<file path="src/rtl/wrr_packet_arbiter.sv">
// rtl/wrr_packet_arbiter.sv - weighted round-robin packet arbiter and stream mux
// A grant is held from the first beat until the last beat is accepted.
module wrr_packet_arbiter #(
  parameter int N            = 4,
  parameter int DATA_WIDTH   = 32,
  parameter int WEIGHT_WIDTH = 4,
  parameter int INDEX_WIDTH  = (N == 1) ? 1 : $clog2(N)
) (
  input  logic                      i_clk,
  input  logic                      i_rst_n,
  input  logic [N*WEIGHT_WIDTH-1:0] i_weight,
  input  logic [N-1:0]              i_valid,
  input  logic [N*DATA_WIDTH-1:0]   i_data,
  input  logic [N-1:0]              i_last,
  output logic [N-1:0]              o_ready,
  output logic                      o_valid,
  output logic [DATA_WIDTH-1:0]     o_data,
  output logic                      o_last,
  input  logic                      i_ready,
  output logic [INDEX_WIDTH-1:0]    o_grant,
  output logic                      o_busy
);

  typedef enum logic {S_IDLE, S_BUSY} state_t;

  localparam logic [WEIGHT_WIDTH-1:0] ONE = WEIGHT_WIDTH'(1);

  state_t                  r_state;
  state_t                  w_state_next;
  logic [WEIGHT_WIDTH-1:0] r_credit [N];
  logic [INDEX_WIDTH-1:0]  r_last_grant;
  logic [INDEX_WIDTH-1:0]  r_grant;

  logic [WEIGHT_WIDTH-1:0] w_weight [N];
  logic [DATA_WIDTH-1:0]   w_data [N];
  logic [INDEX_WIDTH-1:0]  w_cand [N];
  logic [N-1:0]            w_eligible;
  logic                    w_found;
  logic [INDEX_WIDTH-1:0]  w_pick;
  logic                    w_busy;
  logic                    w_valid_g;
  logic                    w_last_g;
  logic                    w_accept_last;

  genvar gi;
  generate
    for (gi = 0; gi < N; gi++) begin : g_unpack
      assign w_weight[gi]   = i_weight[gi*WEIGHT_WIDTH +: WEIGHT_WIDTH];
      assign w_data[gi]     = i_data[gi*DATA_WIDTH +: DATA_WIDTH];
      assign w_eligible[gi] = i_valid[gi] && (r_credit[gi] != '0);
    end
  endgenerate

  // Search order starts one past the previous owner and wraps mod N.
  always_comb begin
    for (int k = 0; k < N; k++) begin
      w_cand[k] = INDEX_WIDTH'((int'(r_last_grant) + k + 1) % N);
    end
  end

  always_comb begin
    w_found = 1'b0;
    w_pick  = '0;
    for (int k = 0; k < N; k++) begin
      if (!w_found && w_eligible[w_cand[k]]) begin
        w_found = 1'b1;
        w_pick  = w_cand[k];
      end
    end
  end

  assign w_busy        = (r_state == S_BUSY);
  assign w_valid_g     = i_valid[r_grant];
  assign w_last_g      = i_last[r_grant];
  assign w_accept_last = w_busy && w_valid_g && i_ready && w_last_g;

  always_ff @(posedge i_clk or negedge i_rst_n) begin
    if (!i_rst_n) begin
      r_state <= S_IDLE;
    end else begin
      r_state <= w_state_next;
    end
  end

  always_comb begin
    w_state_next = r_state;
    case (r_state)
      S_IDLE:  if (w_found) w_state_next = S_BUSY;
      S_BUSY:  if (w_accept_last) w_state_next = S_IDLE;
      default: w_state_next = S_IDLE;
    endcase
  end

  always_comb begin
    o_busy  = w_busy;
    o_valid = w_busy && w_valid_g;
    o_last  = w_busy && w_last_g;
    o_data  = w_busy ? w_data[r_grant] : '0;
    for (int i = 0; i < N; i++) begin
      o_ready[i] = w_busy && (r_grant == INDEX_WIDTH'(i)) && i_ready;
    end
  end

  // Reload only when someone is waiting but every waiter has run dry.
  always_ff @(posedge i_clk or negedge i_rst_n) begin
    if (!i_rst_n) begin
      r_last_grant <= INDEX_WIDTH'(N - 1);
      r_grant      <= '0;
      for (int i = 0; i < N; i++) begin
        r_credit[i] <= '0;
      end
    end else if (r_state == S_IDLE) begin
      if (w_found) begin
        r_grant <= w_pick;
      end else if (i_valid != '0) begin
        for (int i = 0; i < N; i++) begin
          r_credit[i] <= (w_weight[i] == '0) ? ONE : w_weight[i];
        end
      end
    end else if (w_accept_last) begin
      r_last_grant <= r_grant;
      if (r_credit[r_grant] != '0) begin
        r_credit[r_grant] <= r_credit[r_grant] - ONE;
      end
    end
  end

  assign o_grant = r_grant;

endmodule

</file>
<file path="config.mk">
export PLATFORM = ihp-sg13g2
export DESIGN_NAME = wrr_packet_arbiter
export DESIGN_NICKNAME = d
export VERILOG_FILES = /design/src/rtl/wrr_packet_arbiter.sv
export SDC_FILE = /design/constraint.sdc
export NUM_CORES = 1
export LEC_CHECK = 0
export ABC_AREA = 1
export BUFFER_PORTS_ARGS = -buffer_cell sg13g2_buf_2
export CORE_UTILIZATION = 25
export DETAILED_ROUTE_END_ITERATION = 8
export HOLD_SLACK_MARGIN = 0.05
export PLACE_DENSITY = 0.48
export SYNTH_ARGS = -nofsm -noshare
export SYNTH_HDL_FRONTEND = slang
export SYNTH_SLANG_ARGS = --single-unit
export TNS_END_PERCENT = 50
</file>
<file path="constraint.sdc">
create_clock -name i_clk -period 1.4 [get_ports i_clk]
set_input_delay 0.07 -clock i_clk [delete_from_list [all_inputs] [get_ports i_clk]]
set_output_delay 0.07 -clock i_clk [all_outputs]
set_load 0.02 [all_outputs]
</file>
==> results of run 1 <==
cell type report:
cell class,instances,area (sq um)
clock inverter,3,16.3
sequential,21,1030
timing repair buffer,281,2600
multi-input combinational,317,2850
fill,1162,9930
inverter,29,163
clock buffer,5,72.6
power groups by stage:
stage	clock network [W]	registers, W	logic, W
3_5_place_dp	0	0.00122	0.00413
4_1_cts	0.000281	0.00121	0.00426
6_report	0.000275	0.00122	0.00452
3_3_place_gp	0	0.00122	0.00414
2_1_floorplan	0	0.00126	0.00245
5_1_grt	0.000310	0.00123	0.00497
layout by cell type (no fill, tap or decap):
master,Yosys,layout
xnor2_1,2,2
or4_1,1,1
nor2_1,26,22
and3_1,1,1
inv_2,1,3
dfrbpq_2,0,2
buf_8,4,6
nand2_1,104,97
a21oi_2,1,1
a22oi_1,66,66
buf_1,18,51
nor2_2,4,8
nor3_1,4,4
dfrbpq_1,21,19
nand2b_2,1,1
buf_2,1,214
o21ai_1,22,22
inv_1,28,29
nand3_1,38,38
nand2_2,2,9
buf_4,0,15
nor2b_1,5,5
nand2b_1,2,2
xor2_1,1,1
a21oi_1,37,37
layer usage:
| layer | track usage [%] | vias to the layer above | routed length, um |
|---|---|---|---|
| Metal5 | 0 | - | 0 |
| Metal4 | 0.254 | 0 | 424 |
| Metal3 | 13.2 | 65 | 7950 |
| Metal2 | 20.8 | 1696 | 9130 |
| Metal1 | - | 1911 | - |
registers in the layout, indices dropped and copies added, names as in the netlist:
| name | count |
|---|---|
| o_busy | 1 |
| r_last_grant | 2 |
| o_grant | 2 |
| r_credit | 16 |
synth_stat cells:
master      n
nand3_1    38
and3_1      1
nor2b_1     5
buf_8       4
nor3_1      4
nand2b_1    2
o21ai_1    22
a21oi_2     1
buf_1      18
dfrbpq_1   21
inv_2       1
or4_1       1
xor2_1      1
buf_2       1
xnor2_1     2
inv_1      28
nand2_2     2
nor2_2      4
nor2_1     26
a22oi_1    66
nand2_1   104
nand2b_2    1
a21oi_1    37
critical path, delay by kind of cell (launching register included):
kind / cells / cell delay [ps]
buf+inv: 4 / 380
simple gates: 6 / 490
flops: 1 / 210
compound gates: 2 / 150
through the flow:
step | total power (W) | std cells
2_1_floorplan | 0.00371 | 390
3_3_place_gp | 0.00536 | 643
3_5_place_dp | 0.00535 | 643
4_1_cts | 0.00575 | 653
5_1_grt | 0.00652 | 656
6_report | 0.00601 | 656
logic make-up after synthesis:
group	share of synthesized area, %
AO/OA/AOI/OAI	29.9
flip-flops	24.3
XOR/XNOR	1.03
AND/OR/NAND/NOR	35.4
buffers and inverters	9.31
path summary, 6_finish.rpt:
path / to / cells after the start / slack (ps)
max reg2reg: r_credit[14]$_DFFE_PN0P_ / 12 / 60
min: r_last_grant[0]$_DFFE_PN1P_ / 1 / 110
min reg2reg: r_credit[7]$_DFFE_PN0P_ / 2 / 320
max in group asynchronous: r_credit[8]$_DFFE_PN0P_ / 2 / 980
min in group i_clk: r_credit[13]$_DFFE_PN0P_ / 5 / 140
max: r_credit[14]$_DFFE_PN0P_ / 12 / 60
timing repair:
| action | in CTS | in global routing |
|---|---|---|
| pin swaps | 1 | 5 |
| gates resized for setup | 25 | 29 |
| setup buffers | 2 | 3 |
| setup endpoints to repair | 32 | 47 |
==> results.md, run 1 <==
- Initial DRT Pass Iterations: 4
- Max_cap viols: 0
- Tap cells: 0
- Grt total ovfl: 0
- Comb pwr share: 75.1%
- WHS: 112 ps
- Setup_tns: 0 ps
- Die Span Y: 165 um
- Post-route ant nets: 0
- Final Core Density: 40.4%
- Synth area leader: dfrbpq_1
- Setup CP Type: reg -> reg
- Initial antenna violation count: 0
- Worst-Skew Late Latency: 190 ps
- Synth Register Bits: 21
- Max-fanout violation count: 0
- Reg-to-Reg Start: o_grant[0]$_DFFE_PN0P_
- Slew HR: 90.7%
- Post-DR wirelength/cell: 26.7 um
- Sw Ratio: 48.5%
- Share of the synthesized area in the top cell type: 24.3%
- Mapped Cells: 390
- Layout Nets: 810
- Internal power: 0.00310 W
- H-tree lvl count: 2
- Number of port buffers: 195
- Initial core utilization: 25.4%
- RSZ-0062 raised after global routing: true
- CP required: 1480 ps
- Detailed Route WL: 17,500 um
- Final setup fails: 0
- Crit-path cells: buf_8, nor2_2, buf_1, a22oi_1, nand2_1, a21oi_2, buf_1, nand2b_2, nor2_2, buf_4, nand3_1, nand2_1
- Hpwl dp: 15,400 um
- Sequential area share after synthesis: 24.3%
- Vias in the first global route: 3,734
- Clock Skews: 5.72 ps
- First-pass GRT wire length: 25,600 um
- GPL Wtd Cong: 0.536
- Num CTS Buffers: 5
- Worst setup path start: o_grant[0]$_DFFE_PN0P_
- Post-CTS Hold Fix Bufs: 0
- Net Count, Synth: 545
- Via density: 5.60
- Routed via count: 3,672
- Worst path setup slack after routing: 58.2 ps
- Share of cells above drive strength 1: 39.5%
- Die Wd: 165 um
- Worst stage delay on the critical path: 210 ps
- Synth area leaders: dfrbpq_1 24%, nand2_1 18%, a22oi_1 17%
- Area of the mapped netlist: 4230 sq um
- Synth warn: 1
- Largest net degree at the start of global routing: 9
- Pre-CTS WS: -23.6 ps
- Final Cell Area: 6730 sq um
- Detailed Route Iter0 Violations: 137
- Core ar.: 16,700 sq um
- # diodes: 0
- DRC: 0
- TritonCTS clock tree: done
- GRT Resource Usage Total: 8.35%
- Clock share of power: 4.6%
- Final Hold Fails: 0
- WP data arrival: 1420 ps
- Tmin final: 1340 ps
- Worst min path class: in -> async
- Post-DP Area: 6380 sq um
- CP max-delay cell: dfrbpq_2
- Register share of total power: 20.3%
- Pleak: 647 nW
- Peak supply drop: 19.0 mV
- Final period utilization: 95.8%
- Measured slew at the worst slew-check pin: 233 ps
- I/O pin cnt: 196
- Clk root buf: buf_4
- Slew Viols, Final: 0
- Startpoint types: flop
- CP Max Fanout: 8
- FP Rows: 34
- Status: finished clean
- Unique cell type count in the Yosys netlist: 23
- Syn Area/Cell: 10.8 sq um
- Reg clk slew, reported paths: 50 ps
- CTS Buffer Depth: 2
- CP Capture Type: flop
- Sink Count: 21
- Switching pwr: 0.00291 W
- Layout area overhead: 59.1%
- Full die area: 27,200 sq um
- Fmax: 745 MHz
- PD cells: 893 nW/um^2
(Power assumes the default switching activity.)
==> inputs of run 2 (changes only) <==
--- a/config.mk
+++ b/config.mk
@@ -7,10 +7,12 @@
 export LEC_CHECK = 0
 export ABC_AREA = 1
 export BUFFER_PORTS_ARGS = -buffer_cell sg13g2_buf_2
+export CORE_MARGIN = 22
 export CORE_UTILIZATION = 25
 export DETAILED_ROUTE_END_ITERATION = 8
 export HOLD_SLACK_MARGIN = 0.05
 export PLACE_DENSITY = 0.48
+export SLEW_MARGIN = 25
 export SYNTH_ARGS = -nofsm -noshare
 export SYNTH_HDL_FRONTEND = slang
 export SYNTH_SLANG_ARGS = --single-unit
==> run 2 against run 1 <==
The run now ends with setup timing unresolved; clock skew is 1.5 ps lower; critical path type unchanged; clock power is 3% higher; worst hold slack better by 4.1 ps.
==> results.md, run 2 (same netlist as run 1, synthesis figures left out) <==
- Status: finished, violations left
- Violated checks: setup timing
- WHS: 116 ps (+4.06 ps)
- Initial antenna violation count: 0 (unchanged)
- Tmin final: 1400 ps (+61.4 ps)
- Post-DR wirelength/cell: 27.4 um (+2.9%)
- Detailed Route Iter0 Violations: 103 (-25%)
- Hpwl dp: 16,000 um (+4.0%)
- Via density: 5.53 (-1.2%)
- Slew HR: 90.5% (-0.19 points)
- CP required: 1480 ps (about the same)
- Tap cells: 0 (unchanged)
- H-tree lvl count: 2 (unchanged)
- Measured slew at the worst slew-check pin: 238 ps (+4.67 ps)
- Final setup fails: 2 (+2)
- Peak supply drop: 13.3 mV (-30%)
- Num CTS Buffers: 5 (unchanged)
- Top delay family on crit path: simple AND/OR/NAND/NOR gates
- Max_cap viols: 0 (unchanged)
- Die Span Y: 174 um (+5.5%)
- FP Rows: 34 (unchanged)
- Clk root buf: buf_4
- DRC: 0 (unchanged)
- Metal3 WL: 8120 um (+2.1%)
- Reg clk slew, reported paths: 50 ps (about the same)
- Metal2 wire length: 9620 um (+5.4%)
- GPL Wtd Cong: 0.655 (+22%)
- Largest register FFs: 16 (unchanged)
- Post-CTS Hold Fix Bufs: 0 (unchanged)
- I/O pin cnt: 196 (unchanged)
- RSZ-0062 raised after global routing: true
- Grt total ovfl: 0 (unchanged)
- Final period utilization: 100% (+4.4 points)
- Detailed Route WL: 18,100 um (+3.4%)
- Crit-path cells: nor2_2, buf_1, a22oi_1, nand2_1, a21oi_2, nand2b_2, nor2_2, buf_8, nand3_1, nand2_1
- Initial DRT Pass Iterations: 4 (unchanged)
- Initial core utilization: 25.4% (unchanged)
- Layout area overhead: 60.0%
- Sink Count: 21 (unchanged)
- Core ar.: 16,700 sq um (unchanged)
- Post-route ant nets: 0 (unchanged)
- TritonCTS clock tree: done
- Worst-Skew Late Latency: 190 ps (about the same)
- CP Max Fanout: 8 (unchanged)
- Full die area: 30,300 sq um (+11%)
- # diodes: 0 (unchanged)
- Fmax: 713 MHz (-4.4%)
- Pleak: 646 nW (-0.24%)
- Largest register by flop count: r_credit
- Routed via count: 3,643 (-0.79%)
- CP max-delay cell: dfrbpq_2
- PD cells: 890 nW/um^2 (-0.39%)
- WP data arrival: 1480 ps (+60 ps)
- Worst stage delay on the critical path: 240 ps (+30 ps)
- Final Cell Area: 6770 sq um (+0.57%)
- Commonest non-fill, non-tap cell in the layout: buf_2
- Slew Viols, Final: 0 (unchanged)
- CP Capture Type: flop
- Layout Nets: 813 (+0.37%)
- Startpoint types: flop
- Share of cells above drive strength 1: 38.7% (-0.79 points)
- Setup CP Type: reg -> reg
- Most frequent cells in the layout: 207 x buf_2, 93 x nand2_1, 66 x a22oi_1
- Vias in the first global route: 3,719 (-0.40%)
- Final Hold Fails: 0 (unchanged)
- First-pass GRT wire length: 26,500 um (+3.1%)
- GRT Resource Usage Total: 7.70% (-0.65 points)
- Die Wd: 174 um (+5.5%)
- Total Power: 0.00602 W (+0.17%)
- Clock Skews: 4.20 ps (-1.52 ps)
- Max-fanout violation count: 0 (unchanged)
- Metal4 wire length: 349 um (-18%)
- Number of port buffers: 195 (unchanged)
- Worst path setup slack after routing: -3.20 ps (-61.4 ps)
- Post-DP Area: 6410 sq um (+0.51%)
- CTS Buffer Depth: 2 (unchanged)
- CP bufs+invs: 2 (-2)
- Worst min path class: in -> async
- Largest net degree at the start of global routing: 9 (unchanged)
## run 2: changes by cell type in the layout (fill, tap and decap cells not counted), sizes merged
| cell | change |
|---|---|
| buf | +3 |
## run 2: timing repair
item,in CTS,in global routing
setup buffers,2,5
endpoints found under the setup margin,40,46
pin swaps,1,7
resized for setup,22,30
## run 2: cell type report
type / instances / area, sq um
Fill cell: 1157 / 9890
Multi-Input combinational cell: 317 / 2860
Timing Repair Buffer: 284 / 2620
Sequential cell: 21 / 1030
Inverter: 29 / 167
Clock buffer: 5 / 72.6
Clock inverter: 3 / 16.3
## run 2: path summary, 6_finish.rpt
kind / from / to / slack [ps] / cells past startpoint
min: i_rst_n / o_busy$_DFF_PN0_ / 120 / 1
max: o_grant[1]$_DFFE_PN0P_ / r_credit[13]$_DFFE_PN0P_ / -3 / 10
max in group asynchronous: i_rst_n / r_credit[8]$_DFFE_PN0P_ / 980 / 2
min reg2reg: r_credit[12]$_DFFE_PN0P_ / r_credit[12]$_DFFE_PN0P_ / 310 / 2
max reg2reg: o_grant[1]$_DFFE_PN0P_ / r_credit[13]$_DFFE_PN0P_ / -3 / 10
min in group i_clk: i_weight[13] / r_credit[1]$_DFFE_PN0P_ / 140 / 5
## run 2: per-layer routing
metal / track usage (%) / share of wire [%] / vias to the layer above
Metal1: - / - / 1917
Metal2: 19.2 / 53 / 1678
Metal3: 12.2 / 45 / 48
Metal4: 0.209 / 1.9 / 0
Metal5: 0 / 0 / -
## run 2: power breakdown
group	internal, W	switching [W]
Combinational	0.00184	0.00267
Clock	0.000138	0.000145
Sequential	0.00113	0.0000963
Total	0.00311	0.00291
## run 2: per-stage QoR
stage	std cells	setup TNS [ps]	setup WS (ps)	util, %
floorplan	390	0	66.3	-
CTS	654	-1.47	-1.47	39.6
finish	659	-3.21	-3.20	40.6
detailed placement	644	-73.4	-21.7	38.5
global route	659	-2020	-92.1	40.6
global placement	644	0	4.51	38.5
==> inputs of run 3 (changes only) <==
--- a/config.mk
+++ b/config.mk
@@ -7,11 +7,12 @@
 export LEC_CHECK = 0
 export ABC_AREA = 1
 export BUFFER_PORTS_ARGS = -buffer_cell sg13g2_buf_2
-export CORE_MARGIN = 22
+export CORE_MARGIN = 24
 export CORE_UTILIZATION = 25
+export CTS_CLUSTER_SIZE = 8
 export DETAILED_ROUTE_END_ITERATION = 8
 export HOLD_SLACK_MARGIN = 0.05
-export PLACE_DENSITY = 0.48
+export PLACE_DENSITY = 0.54
 export SLEW_MARGIN = 25
 export SYNTH_ARGS = -nofsm -noshare
 export SYNTH_HDL_FRONTEND = slang
==> run 3 against run 2 <==
The run now ends clean; clock skew up 1.2 ps; utilization up 0.56 points; largest cell class unchanged; worst setup slack better by 69 ps; fmax up 5.1%; cell area down 1.6%; final cell count down 1.2%; sequential share of layout area up 0.25 points; clock power about the same; sequential cell count unchanged; critical endpoint is now r_credit[6]$_DFFE_PN0P_.
==> results.md, run 3 (same netlist as run 1, synthesis figures left out) <==
- FP Rows: 33 (-2.9%)
- Crit-path cells: buf_1, nor2_2, nand2_1, nand2_1, nor2_2, nor2_2, a21oi_2, nand2b_2, nor2_2, buf_4, nand3_1, nand2_1
- Layout Nets: 805 (-0.98%)
- Slew Viols, Final: 0 (unchanged)
- Largest register by flop count: r_credit
- Largest net degree at the start of global routing: 9 (unchanged)
- Worst min path class: in -> async
- Num CTS Buffers: 5 (unchanged)
- Detailed Route WL: 18,700 um (+3.4%)
- Sink Count: 21 (unchanged)
- Die Wd: 178 um (+2.3%)
- DRC: 0 (unchanged)
- PD cells: 895 nW/um^2 (+0.56%)
- Core ar.: 16,200 sq um (-2.9%)
- Hpwl dp: 16,500 um (+3.2%)
- Reg clk slew, reported paths: 50 ps (about the same)
- WHS: 109 ps (-6.99 ps)
- Largest register FFs: 16 (unchanged)
- Slew HR: 90.9% (+0.39 points)
- GPL Wtd Cong: 0.655 (about the same)
- Vias in the first global route: 3,709 (-0.27%)
- Tap cells: 0 (unchanged)
- RSZ-0062 raised after global routing: true
- Post-DR wirelength/cell: 28.7 um (+4.7%)
- Pleak: 623 nW (-3.5%)
- Setup_tns: 0 ps (+3.21 ps)
- Tmin final: 1330 ps (-68.5 ps)
- Clk root buf: buf_4
- Final setup fails: 0 (-2)
- Grt total ovfl: 0 (unchanged)
- Max-fanout violation count: 0 (unchanged)
- Final period utilization: 95.3% (-4.9 points)
- Via density: 5.77 (+4.3%)
- Most Frequent Cell on Critical Path: nor2_2
- Die Span Y: 178 um (+2.3%)
- Pre-CTS WS: -32.1 ps (-10.4 ps)
- CTS Buffer Depth: 2 (unchanged)
- Initial antenna violation count: 0 (unchanged)
- Worst path setup slack after routing: 65.3 ps (+68.5 ps)
- Status: finished clean
- Startpoint types: flop
- I/O pin cnt: 196 (unchanged)
- Worst-Skew Late Latency: 190 ps (about the same)
- Most frequent cells in the layout: 216 x buf_2, 97 x nand2_1, 66 x a22oi_1
- Measured slew at the worst slew-check pin: 228 ps (-9.77 ps)
- Layout area overhead: 57.4%
- # diodes: 0 (unchanged)
- First-pass GRT wire length: 26,800 um (+1.2%)
- CP Capture Type: flop
- Setup CP Type: reg -> reg
- GRT Resource Usage Total: 7.64% (-0.055 points)
- WP data arrival: 1410 ps (-70 ps)
- Final Hold Fails: 0 (unchanged)
- Initial core utilization: 26.2% (+0.77 points)
- Max_cap viols: 0 (unchanged)
- Number of port buffers: 195 (unchanged)
- H-tree lvl count: 2 (unchanged)
- Clock Skews: 5.44 ps (+1.25 ps)
- Routed via count: 3,754 (+3.0%)
- Post-route ant nets: 0 (unchanged)
- Fmax: 749 MHz (+5.1%)
- CP Max Fanout: 7 (-1)
- Post-CTS Hold Fix Bufs: 0 (unchanged)
- Share of cells above drive strength 1: 39.8% (+1.1 points)
- Full die area: 31,700 sq um (+4.6%)
- CP required: 1480 ps (about the same)
- Peak supply drop: 14.4 mV (+8.3%)
- Commonest non-fill, non-tap cell in the layout: buf_2
- Detailed Route Iter0 Violations: 204 (+98%)
- Worst stage delay on the critical path: 210 ps (-30 ps)
- Initial DRT Pass Iterations: 4 (unchanged)
- TritonCTS clock tree: done
- CP max-delay cell: dfrbpq_2
[run 3: what timing repair did]
action | CTS | global route
setup buffers | 3 | 8
setup endpoints to repair | 44 | 47
pin swaps | 1 | 7
gates resized for setup | 18 | 32
[run 3: critical path: cells and delay by family, from the launching register on]
kind	cells	cell delay, ps
simple gates	9	710
buf+inv	2	210
flops	1	210
compound gates	1	70
[run 3: layer usage]
| metal | routed length (um) | part of all wire (%) | GRT usage [%] | vias to the layer above |
|---|---|---|---|---|
| Metal1 | - | - | - | 1902 |
| Metal2 | 9530 | 51 | 19.5 | 1741 |
| Metal3 | 8300 | 44 | 11.7 | 111 |
| Metal4 | 877 | 4.7 | 0.215 | 0 |
| Metal5 | 0 | 0 | 0 | - |
[run 3: metrics by stage]
stage / cells / cell area (sq um) / util, % / power (W)
final: 651 / 6660 / 41.2 / 0.00596
after global routing: 651 / 6660 / 41.2 / 0.00647
after CTS: 643 / 6460 / 40.0 / 0.00569
after detailed placement: 632 / 6310 / 39.0 / 0.00530
after global placement: 632 / 6310 / 39.0 / 0.00528
after floorplan: 390 / 4230 / - / 0.00371
[run 3: power breakdown]
part | internal [W] | switching [W]
logic | 0.00176 | 0.00268
clock network | 0.000138 | 0.000145
registers | 0.00114 | 0.0000919
total | 0.00304 | 0.00292
[run 3: area by class of cell]
cell class,instances,area (sq um)
Timing Repair Buffer,276,2520
Sequential cell,21,1030
Inverter,29,161
Clock buffer,5,72.6
Multi-Input combinational cell,317,2860
Clock inverter,3,16.3
Fill cell,1103,9510
[run 3: worst paths after layout]
| path | from | endpoint | slack [ps] | cells after the start |
|---|---|---|---|---|
| setup reg to reg | o_grant[1]$_DFFE_PN0P_ | r_credit[6]$_DFFE_PN0P_ | 70 | 12 |
| max in group asynchronous | i_rst_n | r_credit[15]$_DFFE_PN0P_ | 990 | 2 |
| setup / recovery | o_grant[1]$_DFFE_PN0P_ | r_credit[6]$_DFFE_PN0P_ | 70 | 12 |
| hold reg to reg | r_credit[2]$_DFFE_PN0P_ | r_credit[2]$_DFFE_PN0P_ | 310 | 2 |
| hold / removal | i_rst_n | o_grant[1]$_DFFE_PN0P_ | 110 | 1 |
| min in group i_clk | i_weight[5] | r_credit[9]$_DFFE_PN0P_ | 150 | 5 |
